`src/rtl/spi_accel_responder.sv`:
```
`timescale 1ns/1ps
// ADXL345-style 3-wire SPI responder (mode 3) with a 64-byte register map.
// Define SPI_SNAPSHOT_EN to make multi-byte X/Y/Z reads coherent within a frame.
//
// state | meaning
// IDLE  | CS high, waiting for synced CS low
// CMD   | shifting in the command byte
// RDATA | driving read bytes on SCLK falls
// WDATA | shifting in write bytes on SCLK rises
module spi_accel_responder #(
    parameter logic [7:0] DEVID       = 8'hE5,
    parameter logic [7:0] BW_RATE_RST = 8'h0A
) (
    input  logic        clk_i,
    input  logic        rst_ni,
    input  logic        cs_ni,
    input  logic        sclk_i,
    input  logic        sdio_i,
    output logic        sdio_o,
    output logic        sdio_oe_o,
    input  logic [15:0] sample_x_i,
    input  logic [15:0] sample_y_i,
    input  logic [15:0] sample_z_i,
    input  logic        sample_valid_i,
    output logic        wr_stb_o,
    output logic [5:0]  wr_addr_o,
    output logic [7:0]  wr_data_o,
    output logic [7:0]  bw_rate_o,
    output logic [7:0]  power_ctl_o,
    output logic [7:0]  data_format_o
);
    typedef enum logic [1:0] {IDLE, CMD, RDATA, WDATA} state_t;

    state_t      state;
    logic [1:0]  cs_sync, sclk_sync, sdio_sync;
    logic        sclk_prev;
    logic        cs_s, sclk_s, sdio_s, sclk_rise, sclk_fall;
    logic [2:0]  bit_cnt;
    logic [7:0]  shift;
    logic [7:0]  shift_in;
    logic [5:0]  addr, addr_next, cmd_addr;
    logic        mb;
    logic [7:0]  regs [64];
    logic [7:0]  data_regs [6];
    logic [7:0]  data_view [6];
`ifdef SPI_SNAPSHOT_EN
    logic [7:0]  snap [6];
    logic        snap_active;
`endif

    assign cs_s      = cs_sync[1];
    assign sclk_s    = sclk_sync[1];
    assign sdio_s    = sdio_sync[1];
    assign sclk_rise = sclk_s & ~sclk_prev;
    assign sclk_fall = ~sclk_s & sclk_prev;
    assign shift_in  = {shift[6:0], sdio_s};
    assign cmd_addr  = shift_in[5:0];
    assign addr_next = mb ? addr + 6'd1 : addr;

    assign bw_rate_o     = regs[6'h2C];
    assign power_ctl_o   = regs[6'h2D];
    assign data_format_o = regs[6'h31];

    always_comb begin
        for (int i = 0; i < 6; i++) begin
`ifdef SPI_SNAPSHOT_EN
            data_view[i] = snap_active ? snap[i] : data_regs[i];
`else
            data_view[i] = data_regs[i];
`endif
        end
    end

    function automatic logic is_writable(input logic [5:0] a);
        return ((a >= 6'h1D) && (a <= 6'h2F) && (a != 6'h2B)) || (a == 6'h31) || (a == 6'h38);
    endfunction

    function automatic logic [7:0] read_mux(input logic [5:0] a);
        logic [2:0] di;
        di = 3'(a - 6'h32);
        if (a == 6'h00)
            return DEVID;
        else if ((a >= 6'h32) && (a <= 6'h37))
            return data_view[di];
        else if (is_writable(a))
            return regs[a];
        else
            return 8'h00;
    endfunction

    always_ff @(posedge clk_i or negedge rst_ni) begin
        if (!rst_ni) begin
            cs_sync   <= 2'b11;
            sclk_sync <= 2'b11;
            sdio_sync <= 2'b00;
            sclk_prev <= 1'b1;
        end else begin
            cs_sync   <= {cs_sync[0], cs_ni};
            sclk_sync <= {sclk_sync[0], sclk_i};
            sdio_sync <= {sdio_sync[0], sdio_i};
            sclk_prev <= sclk_s;
        end
    end

    always_ff @(posedge clk_i or negedge rst_ni) begin
        if (!rst_ni) begin
            state     <= IDLE;
            bit_cnt   <= 3'd0;
            shift     <= 8'h00;
            addr      <= 6'h00;
            mb        <= 1'b0;
            sdio_o    <= 1'b0;
            sdio_oe_o <= 1'b0;
            wr_stb_o  <= 1'b0;
            wr_addr_o <= 6'h00;
            wr_data_o <= 8'h00;
            for (int i = 0; i < 64; i++)
                regs[6'(i)] <= (i == 'h2C) ? BW_RATE_RST : 8'h00;
            for (int i = 0; i < 6; i++)
                data_regs[3'(i)] <= 8'h00;
`ifdef SPI_SNAPSHOT_EN
            for (int i = 0; i < 6; i++)
                snap[3'(i)] <= 8'h00;
            snap_active <= 1'b0;
`endif
        end else begin
            wr_stb_o <= 1'b0;
            if (sample_valid_i) begin
                data_regs[0] <= sample_x_i[7:0];
                data_regs[1] <= sample_x_i[15:8];
                data_regs[2] <= sample_y_i[7:0];
                data_regs[3] <= sample_y_i[15:8];
                data_regs[4] <= sample_z_i[7:0];
                data_regs[5] <= sample_z_i[15:8];
            end
            // CS deassertion wins over any SCLK edge, so partial bytes are dropped
            if (cs_s) begin
                state     <= IDLE;
                sdio_oe_o <= 1'b0;
`ifdef SPI_SNAPSHOT_EN
                snap_active <= 1'b0;
`endif
            end else begin
                case (state)
                    IDLE: begin
                        state   <= CMD;
                        bit_cnt <= 3'd0;
                    end
                    CMD: if (sclk_rise) begin
                        bit_cnt <= bit_cnt + 3'd1;
                        shift   <= shift_in;
                        if (bit_cnt == 3'd7) begin
                            mb   <= shift_in[6];
                            addr <= cmd_addr;
                            if (shift_in[7]) begin
                                state <= RDATA;
                                shift <= read_mux(cmd_addr);
`ifdef SPI_SNAPSHOT_EN
                                if ((cmd_addr >= 6'h32) && (cmd_addr <= 6'h37)) begin
                                    snap_active <= 1'b1;
                                    for (int i = 0; i < 6; i++)
                                        snap[3'(i)] <= data_regs[3'(i)];
                                end
`endif
                            end else begin
                                state <= WDATA;
                            end
                        end
                    end
                    RDATA: begin
                        if (sclk_fall) begin
                            sdio_oe_o <= 1'b1;
                            sdio_o    <= shift[7];
                            shift     <= {shift[6:0], 1'b0};
                        end else if (sclk_rise) begin
                            bit_cnt <= bit_cnt + 3'd1;
                            if (bit_cnt == 3'd7) begin
                                addr  <= addr_next;
                                shift <= read_mux(addr_next);
                            end
                        end
                    end
                    WDATA: if (sclk_rise) begin
                        bit_cnt <= bit_cnt + 3'd1;
                        shift   <= shift_in;
                        if (bit_cnt == 3'd7) begin
                            if (is_writable(addr)) begin
                                regs[addr] <= shift_in;
                                wr_stb_o   <= 1'b1;
                                wr_addr_o  <= addr;
                                wr_data_o  <= shift_in;
                            end
                            addr <= addr_next;
                        end
                    end
                    default: state <= IDLE;
                endcase
            end
        end
    end
endmodule
```
`config.mk`:
```
export PLATFORM = ihp-sg13g2
export DESIGN_NAME = spi_accel_responder
export DESIGN_NICKNAME = d
export VERILOG_FILES = /design/src/rtl/spi_accel_responder.sv
export SDC_FILE = /design/constraint.sdc
export NUM_CORES = 1
export LEC_CHECK = 0
export ABC_AREA = 1
export BUFFER_PORTS_ARGS = -buffer_cell sg13g2_buf_1
export CAP_MARGIN = 20
export CORE_MARGIN = 35
export CORE_UTILIZATION = 49
export DETAILED_ROUTE_END_ITERATION = 8
export HOLD_SLACK_MARGIN = 0.06
export PLACE_DENSITY = 0.73
export RECOVER_POWER = 100
export SYNTH_ARGS = -nofsm -noshare
export SYNTH_HDL_FRONTEND = slang
export SYNTH_SLANG_ARGS = --single-unit
```
`constraint.sdc`:
```
create_clock -name clk_i -period 1.6 [get_ports clk_i]
set_clock_uncertainty 0.2 [all_clocks]
set_input_delay 0.32 -clock clk_i [delete_from_list [all_inputs] [get_ports clk_i]]
set_output_delay 0.32 -clock clk_i [all_outputs]
set_load 0.02 [all_outputs]
```
==> metrics.md, run 1 <==
| Metric | Value |
|---|---|
| Status | finished, violations left |
| Failing checks | setup timing |
| CP required | 1570 ps |
| Yosys reg bits | 252 |
| Detailed-router iteration count before antenna repair | 5 |
| Startpoint types | register |
| Worst Hold Class | reg2reg |
| Leakage | roughly 1400 nW |
| Total chip power | approximately 17 mW |
| Crit path to | regs[183]$_DFFE_PP_ |
| Worst reg2reg path depth | 14 |
| Register area share after synthesis | 0.465 |
| H-tree levels | 3 |
| Largest net degree at the start of global routing | 9 |
| Crit path time final | 1920 ps |
| R2R setup slack | -320 ps |
| Arr. time, crit path | 1890 ps |
| Start point of the critical path | addr[2]$_DFFE_PN0P_ |
| Initial antenna violation count | 0 |
| Pwr/cell area | 491 nW/um^2 |
| WL final | 74.8 mm |
| Dpl cells | 2365 |
| Vias after detailed routing | 15900 |
| CTS sink cnt | ~250 |
| Clk Latency, worst-skew pair | 310 ps |
| DR DRC count | 0 |
| Netlist Area Pre-Place | 26600 um^2 |
| Tot GR Track Use | 0.101 |
| CTS Root Cell | buf_8 |
| Remaining antenna violation count | 0 |
| Synth Warn # | 4 |
| Worst slew margin relative to its limit | 0.829 |
| Post-synth top flop | dfrbpq_1 |
| Overflow after GRT | 0 |
| Synth top cells by count | 545 x nand2_1, 252 x dfrbpq_1, 165 x o21ai_1 |
| TAP cells | 0 |
| Fin crit share | 1.20 |
| Fmax | around 520 MHz |
| Site row count | 60 |
| First-pass GRT wire length | roughly 110 mm |
| Setup crit end kind | register |
| Main area contributors after synthesis | dfrbpq_1 46%, nand2_1 15%, o21ai_1 5.6% |
| Capturing point of the worst reg2reg path | regs[183]$_DFFE_PP_ |
| CTS max path bufs | 3 |
| Post-synth top area cell | dfrbpq_1 |
| Max-fanout violation count | 0 |
| Clock transition at the registers of the reported paths | 30 ps |
| Worst-Margin Slew | 428 ps |
| Final Hold Fails | 0 |
| Non-Filler Instances | 2544 |
| Area delta synth->final | 34.1% |
| Mean area per synthesized cell | 13.8 um^2 |
| Vias per cell | 6.24 |
| # port buffers | 94 |
| Reg-to-reg startpoint | addr[2]$_DFFE_PN0P_ |
| Io pins | 95 |
| Worst-path maximum fanout | 6 |
| Synthesized instance count | about 1900 |
| Share of layout cells above drive strength 1 | 0.195 |
| Core Box Area | 52700 um^2 |
| Yosys top cell area share | 0.465 |
| Unrepaired setup endpoints after global routing | true |
| Synth unique cells | 32 |
| Diode count | 0 |
| Setup TNS | -43090 ps |
| Num CTS Buffers | 41 |
| Iter 0 DRT Violations | 1341 |
| Setup-failing EPs final | 181 |
| Multi-input logic area | 12600 um^2 |
| Starting density of the core | 0.504 |
| Die Ht | approximately 300 um |
| CTS tree | done |
| Final Net Count | 2599 |
| Placer Congestion | 0.540 |
| Fillers | 2491 |
| Max-cap violations | 0 |
| Drt wl/cell | between 20 and 30 um |
| Final WS setup | -321 ps |
| Die width | 303 um |
| Top-count cell post-synth | nand2_1 |
| Critical path class | reg2reg |
| Register area | 12400 um^2 |
| Vias in the first global route | around 15000 |
| Max VDD drop | 22800 uV |
| Layout Utilization | 0.676 |
| Hold Slack | 82.0 ps |
| Die area | 91700 um^2 |
| Final HPWL DP | 54.9 mm |
| Slew Viols, Final | 0 |
repair_timing:
item | in CTS | in global routing
cloned | 0 | 0
hold buffers | 55 | 0
setup buffers | 62 | 30
setup endpoints to repair | 180 | 183
gates resized for setup | 226 | 125
hold endpoints to repair | 55 | 0
pin swaps | 33 | 33
state kept, by name (all words and copies together) (netlist names), 3 cells and up:
signal and flops:
addr 6, data_regs 48, wr_data_o 8, bit_cnt 3
shift 8, power_ctl_o 8, wr_addr_o 6, regs 136
bw_rate_o 8, data_format_o 8
through the flow:
stage	area (um^2)	setup WS (ps)
CTS	34800	-227
floorplan	27700	-15.4
global route	35600	-432
global placement	30400	-393
finish	35600	-321
detailed placement	30400	-528
layout by cell type (no fill, tap or decap), types with 95 or more instances in the layout:
cell type and count:
a21oi_1 109, nand2_1 385, nand3_1 151, dfrbpq_1 247, inv_1 124, buf_1 351
o21ai_1 165, nor2_1 140, nand2_2 186, tiehi 152, buf_8 95
kinds of logic (layout without fill, tap and decap cells):
kind of cell,after synthesis,in the layout,synth area share
DFF,252,252,0.465
buffers and inverters,297,768,0.0894
other,1,152,0.000273
muxes,34,34,0.0232
AOI/OAI and AO/OA,391,391,0.141
xor gates and xnor gates,5,5,0.00273
and+or+nand+nor,942,942,0.278
metal layers:
layer | vias up | track usage | routed length, um
Metal1 | 7589 | - | -
Metal2 | 7255 | 0.249 | 36400
Metal3 | 1009 | 0.153 | 30900
Metal4 | 28 | 0.0119 | 7400
Metal5 | - | 0 | 134
area by class of cell:
type,count,area share
Sequential cell,252,0.347
Clock inverter,1,0.000306
Tie cell,152,0.0310
Multi-Input combinational cell,1372,0.355
Timing Repair Buffer,590,0.198
Inverter,136,0.0220
Clock buffer,41,0.0467
worst min path at each step:
stage / to / cells after the start / from / slack (ps)
after floorplan: cs_sync[1]$_DFF_PN1_ / 0 / cs_sync[0]$_DFF_PN1_ / -20
after global placement: sdio_sync[1]$_DFF_PN0_ / 0 / sdio_sync[0]$_DFF_PN0_ / -10
after detailed placement: sdio_sync[1]$_DFF_PN0_ / 0 / sdio_sync[0]$_DFF_PN0_ / -10
after CTS: wr_addr_o[5]$_DFFE_PN0P_ / 2 / wr_addr_o[5]$_DFFE_PN0P_ / 80
after global routing: regs[262]$_DFFE_PN0P_ / 2 / regs[262]$_DFFE_PN0P_ / 100
final: wr_addr_o[5]$_DFFE_PN0P_ / 2 / wr_addr_o[5]$_DFFE_PN0P_ / 80
report_power, final:
| group | switching, mW | total, mW | internal, mW |
|---|---|---|---|
| clock | 1.86 | 5.18 | 3.32 |
| sequential | 0.171 | 8.80 | 8.63 |
| combinational | 2.33 | 3.51 | 1.18 |
critical path, stage by stage, from the launching register on:
cell	delay, ps
dfrbpq_2	210
inv_4	30
nand3_1	110
nor4_2	170
nor2_1	90
nand4_1	60
and2_2	130
buf_1	70
nand3_1	100
buf_8	110
buf_16	80
nor2_2	150
buf_8	130
nand2_1	60
o21ai_1	60
(Power assumes the default switching activity.)
==> run 2: changes to the inputs <==
--- a/config.mk
+++ b/config.mk
@@ -8,11 +8,12 @@
 export ABC_AREA = 1
 export BUFFER_PORTS_ARGS = -buffer_cell sg13g2_buf_1
 export CAP_MARGIN = 20
+export CORE_ASPECT_RATIO = 0.5
 export CORE_MARGIN = 35
-export CORE_UTILIZATION = 49
+export CORE_UTILIZATION = 45
 export DETAILED_ROUTE_END_ITERATION = 8
 export HOLD_SLACK_MARGIN = 0.06
-export PLACE_DENSITY = 0.73
+export PLACE_DENSITY = 0.68
 export RECOVER_POWER = 100
 export SYNTH_ARGS = -nofsm -noshare
 export SYNTH_HDL_FRONTEND = slang
==> run 2 against run 1 <==
Compared with the run above: the flow still finishes with violations (setup timing); utilization is 4.6 points lower; final area is 0.95% higher; register-to-register slack improved by 60 ps; count of clock-buffer cells in the layout is the same; setup slack gained 57 ps; critical path type unchanged; first-iteration DRC count fell by 35%; largest cell class unchanged; maximum frequency rose by 3.0%; global-route usage decreased by 1.1 points; sequential power about the same; via count down 5.6%; total power grew 4.0%; non-clock buffer count shrank 7.
==> metrics.md, run 2 (same netlist as run 1, synthesis figures left out) <==
| Metric | Value |
|---|---|
| Status | finished, violations left |
| Failing checks | setup timing |
| Vias in the first global route | 14600 (-3.3%) |
| Post-Place Cell Area | 30300 um^2 (-0.11%) |
| Layout Utilization | 0.630 (-0.0461) |
| Initial antenna violation count | 0 (unchanged) |
| Site row count | 44 (-27%) |
| H-tree levels | 3 (unchanged) |
| Worst reg2reg path depth | 15 (+1) |
| Sw Share | 0.248 (-0.00168) |
| First-pass GRT wire length | 105 mm (-4.1%) |
| Tot GR Track Use | 0.0896 (-0.0111) |
| Largest net degree at the start of global routing | 9 (unchanged) |
| CTS Root Cell | buf_16 |
| Core Box Area | 57100 um^2 (+8.3%) |
| Seq pwr share | 0.485 (-0.018) |
| Die area | 100000 um^2 (+9.1%) |
| Iter 0 DRT Violations | 877 (-35%) |
| Biggest register | regs |
| Total chip power | 18.2 mW (+4.0%) |
| TAP cells | 0 (unchanged) |
| Worst slew margin relative to its limit | 0.859 (+0.0300) |
| Starting density of the core | 0.465 (-0.0388) |
| Setup-failing EPs final | 179 (-1.1%) |
| Detailed-router iteration count before antenna repair | 5 (unchanged) |
| CTS sink cnt | 252 (unchanged) |
| Worst-Margin Slew | 352 ps (-75.2 ps) |
| Slew Viols, Final | 0 (unchanged) |
| Startpoint types | register |
| Reg-to-reg startpoint | addr[0]$_DFFE_PN0P_ |
| Power share of the clock group | 0.312 (+0.016) |
| CTS tree | done |
| Final Hold Fails | 0 (unchanged) |
| Capturing point of the worst reg2reg path | shift[7]$_DFFE_PN0P_ |
| Final Net Count | 2592 (-0.27%) |
| Unrepaired setup endpoints after global routing | true |
| Pwr/cell area | 506 nW/um^2 (+3.0%) |
| Final HPWL DP | 54.1 mm (-1.4%) |
| Vias per cell | 5.91 (-5.4%) |
| Leakage | 1610 nW (+19%) |
| Hold Slack | 79.8 ps (-2.19 ps) |
| Io pins | 95 (unchanged) |
| Setup crit end kind | register |
| Overflow after GRT | 0 (unchanged) |
| Dpl cells | 2368 (+0.13%) |
| Max-fanout violation count | 0 (unchanged) |
| Vias after detailed routing | 15000 (-5.6%) |
| Share of layout cells above drive strength 1 | 0.196 (about the same) |
| Die width | 414 um (+37%) |
| Remaining antenna violation count | 0 (unchanged) |
| CP most frequent cell | nand2_2 |
| DR DRC count | 0 (unchanged) |
| Commonest non-fill, non-tap cell in the layout | nand2_1 |
| Delay of the slowest critical-path stage | 210 ps (about the same) |
| Hold Crit Depth | 2 (unchanged) |
| Hold endpoint | wr_addr_o[5]$_DFFE_PN0P_ |
| CP required | 1550 ps (-20 ps) |
| Crit-path slowest cell | dfrbpq_2 |
| Drt wl/cell | 28.3 um (-3.7%) |
| CTS max path bufs | 3 (unchanged) |
| Placer Congestion | 0.523 (-3.2%) |
| Fin crit share | 1.17 (-0.0355) |
| Die Ht | 242 um (-20%) |
| Clock transition at the registers of the reported paths | 20 ps (about the same) |
| Num CTS Buffers | 41 (unchanged) |
| NetSw | 4.51 mW (+3.3%) |
| Diode count | 0 (unchanged) |
| Biggest regs | regs: 136 flops, data_regs: 48 flops |
| WL final | 71.8 mm (-4.0%) |
| Fmax | 536 MHz (+3.0%) |
| Number of flip-flops in the largest register | 136 (unchanged) |
| Crit path time final | 1860 ps (-56.7 ps) |
| Final WS setup | -264 ps (+56.7 ps) |
| R2R setup slack | -260 ps (+60 ps) |
| CP cell instances | buf_8, xnor2_1, buf_4, buf_16, buf_1, buf_8, o21ai_1, a21oi_2, a21oi_2, nor2_2, nand2_2, nand2_2, nand3_1, nand2_2, nand2_2 |
| Worst-path maximum fanout | 7 (+1) |
| Combinational share of power | 0.203 (+0.003) |
| Max VDD drop | 31100 uV (+37%) |
| Internal power | 13.7 mW (+4.2%) |
| Arr. time, crit path | 1810 ps (-80 ps) |
| Worst Hold Class | reg2reg |
| Fillers | 2871 (+15%) |
| Clk Latency, worst-skew pair | 260 ps (-50 ps) |
| Max-cap violations | 0 (unchanged) |
| Area delta synth->final | 35.4% |
| Design area | 36000 um^2 (+0.95%) |
| Critical path class | reg2reg |
| HP Start | wr_addr_o[5]$_DFFE_PN0P_ |
| Non-Filler Instances | 2537 (-0.28%) |
| # port buffers | 94 (unchanged) |
| Most frequent cells in the layout | 383 x nand2_1, 339 x buf_1, 248 x dfrbpq_1, 188 x nand2_2, 165 x o21ai_1 |
## run 2: critical path, delay by kind of cell, from the launching register on
kind | cells | cell delay (ps)
buf+inv | 5 | 530
compound gates | 3 | 250
flops | 1 | 210
simple gates | 6 | 380
xor+xnor | 1 | 160
## run 2: worst max-delay path by stage
stage                              from  slack (ps)              endpoint  depth (start not counted)
finish              addr[0]$_DFFE_PN0P_        -260  shift[7]$_DFFE_PN0P_                         15
global route        addr[1]$_DFFE_PN0P_        -370   regs[185]$_DFFE_PP_                         14
CTS                 addr[0]$_DFFE_PN0P_        -200  shift[6]$_DFFE_PN0P_                         14
detailed placement  addr[1]$_DFFE_PN0P_        -430   regs[197]$_DFFE_PP_                         12
global placement    addr[0]$_DFFE_PN0P_        -420  shift[5]$_DFFE_PN0P_                         13
floorplan           addr[0]$_DFFE_PN0P_         -20   regs[232]$_DFFE_PP_                         15
## run 2: repair_timing
action / CTS / global route
pin swaps: 27 / 36
hold buffers: 55 / 0
setup buffers: 44 / 34
setup endpoints to repair: 181 / 181
resized for setup: 213 / 149
hold endpoints to repair: 55 / 0
## run 2: metal layers
metal   track usage  routed length [um]  part of all wire
Metal2        0.216               36100              0.50
Metal3        0.146               31500              0.44
Metal4      0.00167                3760             0.052
Metal5      0.00182                 451            0.0063
## run 2: layout make-up
| cell class | count | area [um^2] | area share |
|---|---|---|---|
| multi-input cells | 1372 | 12600 | 0.351 |
| clock inverters | 1 | 10.9 | 0.000303 |
| clock buffers | 41 | 1860 | 0.0517 |
| flip-flops and latches | 252 | 12400 | 0.344 |
| tie cells | 152 | 1100 | 0.0307 |
| inverters | 136 | 778 | 0.0217 |
| repair buffers | 583 | 7240 | 0.201 |
## run 2: through the flow
step	TNS [ps]	setup slack (ps)
finish	-25560	-264
global route	-48250	-369
CTS	-17420	-198
detailed placement	-52190	-435
global placement	-47600	-416
floorplan	-1370	-15.4
## run 2: power by group through the flow
stage               clock (mW)  sequential, mW  combinational (mW)
floorplan                    0            8.76                1.65
finish                    5.68            8.82                3.69
global placement             0            8.87                3.32
global route              5.92            8.84                3.97
detailed placement           0            8.88                3.34
CTS                       5.68            8.82                3.54
==> run 3: changes to the inputs <==
--- a/config.mk
+++ b/config.mk
@@ -10,10 +10,10 @@
 export CAP_MARGIN = 20
 export CORE_ASPECT_RATIO = 0.5
 export CORE_MARGIN = 35
-export CORE_UTILIZATION = 45
+export CORE_UTILIZATION = 40
 export DETAILED_ROUTE_END_ITERATION = 8
 export HOLD_SLACK_MARGIN = 0.06
-export PLACE_DENSITY = 0.68
+export PLACE_DENSITY = 0.59
 export RECOVER_POWER = 100
 export SYNTH_ARGS = -nofsm -noshare
 export SYNTH_HDL_FRONTEND = slang
==> constraint.sdc (replaced) <==
create_clock -name clk_i -period 2.36 [get_ports clk_i]
set_clock_uncertainty 0.2 [all_clocks]
set_input_delay 0.472 -clock clk_i [delete_from_list [all_inputs] [get_ports clk_i]]
set_output_delay 0.472 -clock clk_i [all_outputs]
set_load 0.02 [all_outputs]
==> run 3 against run 2 <==
Compared with the run above: the run now ends clean; utilization is 16 points lower; highest routed layer unchanged; sequential power fell by 32%; final cell count is 10% lower; register-to-register slack improved by 360 ps; count of clock-buffer cells in the layout unchanged; setup slack better by 360 ps; total power fell by 35%; first-iteration DRC count shrank 18%.
==> metrics.md, run 3 (same netlist as run 1, synthesis figures left out) <==
| Metric | Value |
|---|---|
| Final HPWL DP | 55.0 mm (+1.5%) |
| Clock transition at the registers of the reported paths | 20 ps (about the same) |
| Worst reg2reg path depth | 16 (+1) |
| Area delta synth->final | 14.3% |
| Final Hold Fails | 0 (unchanged) |
| Placer Congestion | 0.525 (+0.25%) |
| Slew Viols, Final | 0 (unchanged) |
| Max-fanout violation count | 0 (unchanged) |
| First-pass GRT wire length | 101 mm (-3.8%) |
| Worst-path maximum fanout | 8 (+1) |
| Hold Slack | 83.8 ps (+4.00 ps) |
| CP required | 2310 ps (+760 ps) |
| Remaining antenna violation count | 0 (unchanged) |
| Hold endpoint | wr_data_o[3]$_DFFE_PN0P_ |
| Layout Utilization | 0.469 (-0.161) |
| Iter 0 DRT Violations | 722 (-18%) |
| CTS sink cnt | 252 (unchanged) |
| Metal2 wire length | 32.6 mm (-9.6%) |
| Pwr/cell area | 388 nW/um^2 (-23%) |
| Capturing point of the worst reg2reg path | shift[5]$_DFFE_PN0P_ |
| Reg-to-reg startpoint | addr[0]$_DFFE_PN0P_ |
| Max-cap violations | 0 (unchanged) |
| Share of layout cells above drive strength 1 | 0.0448 (-0.151) |
| Diode count | 0 (unchanged) |
| Crit-path slowest cell | dfrbpq_1 |
| WL final | 68.0 mm (-5.2%) |
| Final Net Count | 2334 (-10%) |
| Crit path time final | 2270 ps (+405 ps) |
| CTS max path bufs | 3 (unchanged) |
| Commonest non-fill, non-tap cell in the layout | nand2_1 |
| H-tree levels | 3 (unchanged) |
| Fmax | 441 MHz (-18%) |
| # port buffers | 94 (unchanged) |
| Core Box Area | 64700 um^2 (+13%) |
| Setup-failing EPs final | 0 (-100%) |
| Initial antenna violation count | 0 (unchanged) |
| Num CTS Buffers | 41 (unchanged) |
| Worst slew margin relative to its limit | 0.791 (-0.0686) |
| Fin crit share | 0.961 (-0.204) |
| TAP cells | 0 (unchanged) |
| Vias per cell | 5.96 (+0.82%) |
| Metal4 Wirelength | 2.33 mm (-38%) |
| Leakage | 2280 nW (+42%) |
| DR DRC count | 0 (unchanged) |
| Largest net degree at the start of global routing | 9 (unchanged) |
| Most frequent cells in the layout | 552 x nand2_1, 302 x buf_1, 252 x dfrbpq_1, 165 x o21ai_1, 156 x nor2_1 |
| Overflow after GRT | 0 (unchanged) |
| Setup crit end kind | register |
| Hold Crit Depth | 2 (unchanged) |
| Biggest register | regs |
| Clk Latency, worst-skew pair | 270 ps (about the same) |
| Detailed-router iteration count before antenna repair | 5 (unchanged) |
| CP cell instances | buf_1, nand2_2, nand2_1, nand2_1, buf_1, buf_1, nand3_1, nand2_1, nor2_1, nor2_1, nor2_1, nand2_1, nand2_1, nand3_1, nand2_2, a21oi_2 |
| Drt wl/cell | 29.9 um (+5.5%) |
| Die Ht | 252 um (+4.3%) |
| Max VDD drop | 9870 uV (-68%) |
| Critical path class | reg2reg |
| R2R setup slack | 90 ps (+360 ps) |
| CP most frequent cell | nand2_1 |
| Vias in the first global route | 13700 (-6.4%) |
| DP Worst Slack | 72.5 ps (+507 ps) |
| Tot GR Track Use | 0.0791 (-0.0105) |
| Die area | 110000 um^2 (+9.6%) |
| HP Start | wr_data_o[3]$_DFFE_PN0P_ |
| Starting density of the core | 0.410 (-0.0549) |
| Startpoint types | register |
| CTS tree | done |
| Number of flip-flops in the largest register | 136 (unchanged) |
| CTS Root Cell | buf_16 |
| Status | finished clean |
| Vias after detailed routing | 13600 (-9.4%) |
| Metal3 wire len | 32.8 mm (+4.2%) |
| Arr. time, crit path | 2220 ps (+410 ps) |
| Delay of the slowest critical-path stage | 220 ps (about the same) |
| Worst Hold Class | reg2reg |
| Worst-Margin Slew | 524 ps (+172 ps) |
| Final WS setup | 91.1 ps (+355 ps) |
| Biggest regs | regs: 136 flops, data_regs: 48 flops |
| Die width | 434 um (+5.0%) |
| Site row count | 47 (+6.8%) |
| Io pins | 95 (unchanged) |
| Unrepaired setup endpoints after global routing | true |
run 3: changes by cell type in the layout (fill, tap and decap cells not counted), sizes merged:
cell | before | now
buf | 569 | 361
dlygate4sd3 | 55 | 5
run 3: worst max path at each step:
stage                        startpoint                    to  depth (start not counted)
finish              addr[0]$_DFFE_PN0P_  shift[5]$_DFFE_PN0P_                         16
global route        addr[0]$_DFFE_PN0P_  shift[5]$_DFFE_PN0P_                         16
CTS                 addr[0]$_DFFE_PN0P_  shift[5]$_DFFE_PN0P_                         15
detailed placement  addr[0]$_DFFE_PN0P_  shift[5]$_DFFE_PN0P_                         15
global placement    addr[0]$_DFFE_PN0P_  shift[1]$_DFFE_PN0P_                         13
floorplan           addr[0]$_DFFE_PN0P_  shift[7]$_DFFE_PN0P_                         12
run 3: repair_timing:
action,CTS,global route
endpoints found under the setup margin,0,17
setup buffers,0,4
endpoints found under the hold margin,5,0
gates resized for setup,0,9
hold buffers,5,0
run 3: per-stage QoR:
step / total power [mW] / std cells / area (um^2) / TNS (ps)
CTS: 11.8 / 2275 / 30400 / 0
global placement: 7.95 / 2228 / 28400 / 0
global route: 12.2 / 2279 / 30400 / -120
detailed placement: 7.95 / 2228 / 28400 / 0
finish: 11.8 / 2279 / 30400 / 0
floorplan: 7.06 / 2073 / 27600 / 0
run 3: final cells by class:
cell class,instances,area [um^2]
fillers,3966,34400
tie cells,152,1100
multi-input cells,1372,11800
clock buffers,41,1860
clock inverters,1,10.9
inverters,136,755
repair buffers,325,2500
flip-flops and latches,252,12300
run 3: power breakdown:
part           internal, mW  switching, mW
sequential             5.85          0.137
combinational         0.509           1.46
clock                  2.53           1.30
total                  8.89           2.90
run 3: per-layer routing:
metal	share of wire	track usage
Metal5	0.0042	0.000980
Metal3	0.48	0.142
Metal2	0.48	0.175
Metal4	0.034	0.000412
run 3: worst max-delay path, delay by kind of cell (launching register included):
kind | cells | cell delay (ps)
AND/OR/NAND/NOR | 12 | 1120
buffers and inverters | 3 | 540
flip-flops | 1 | 220
AO/OA/AOI/OAI | 1 | 50
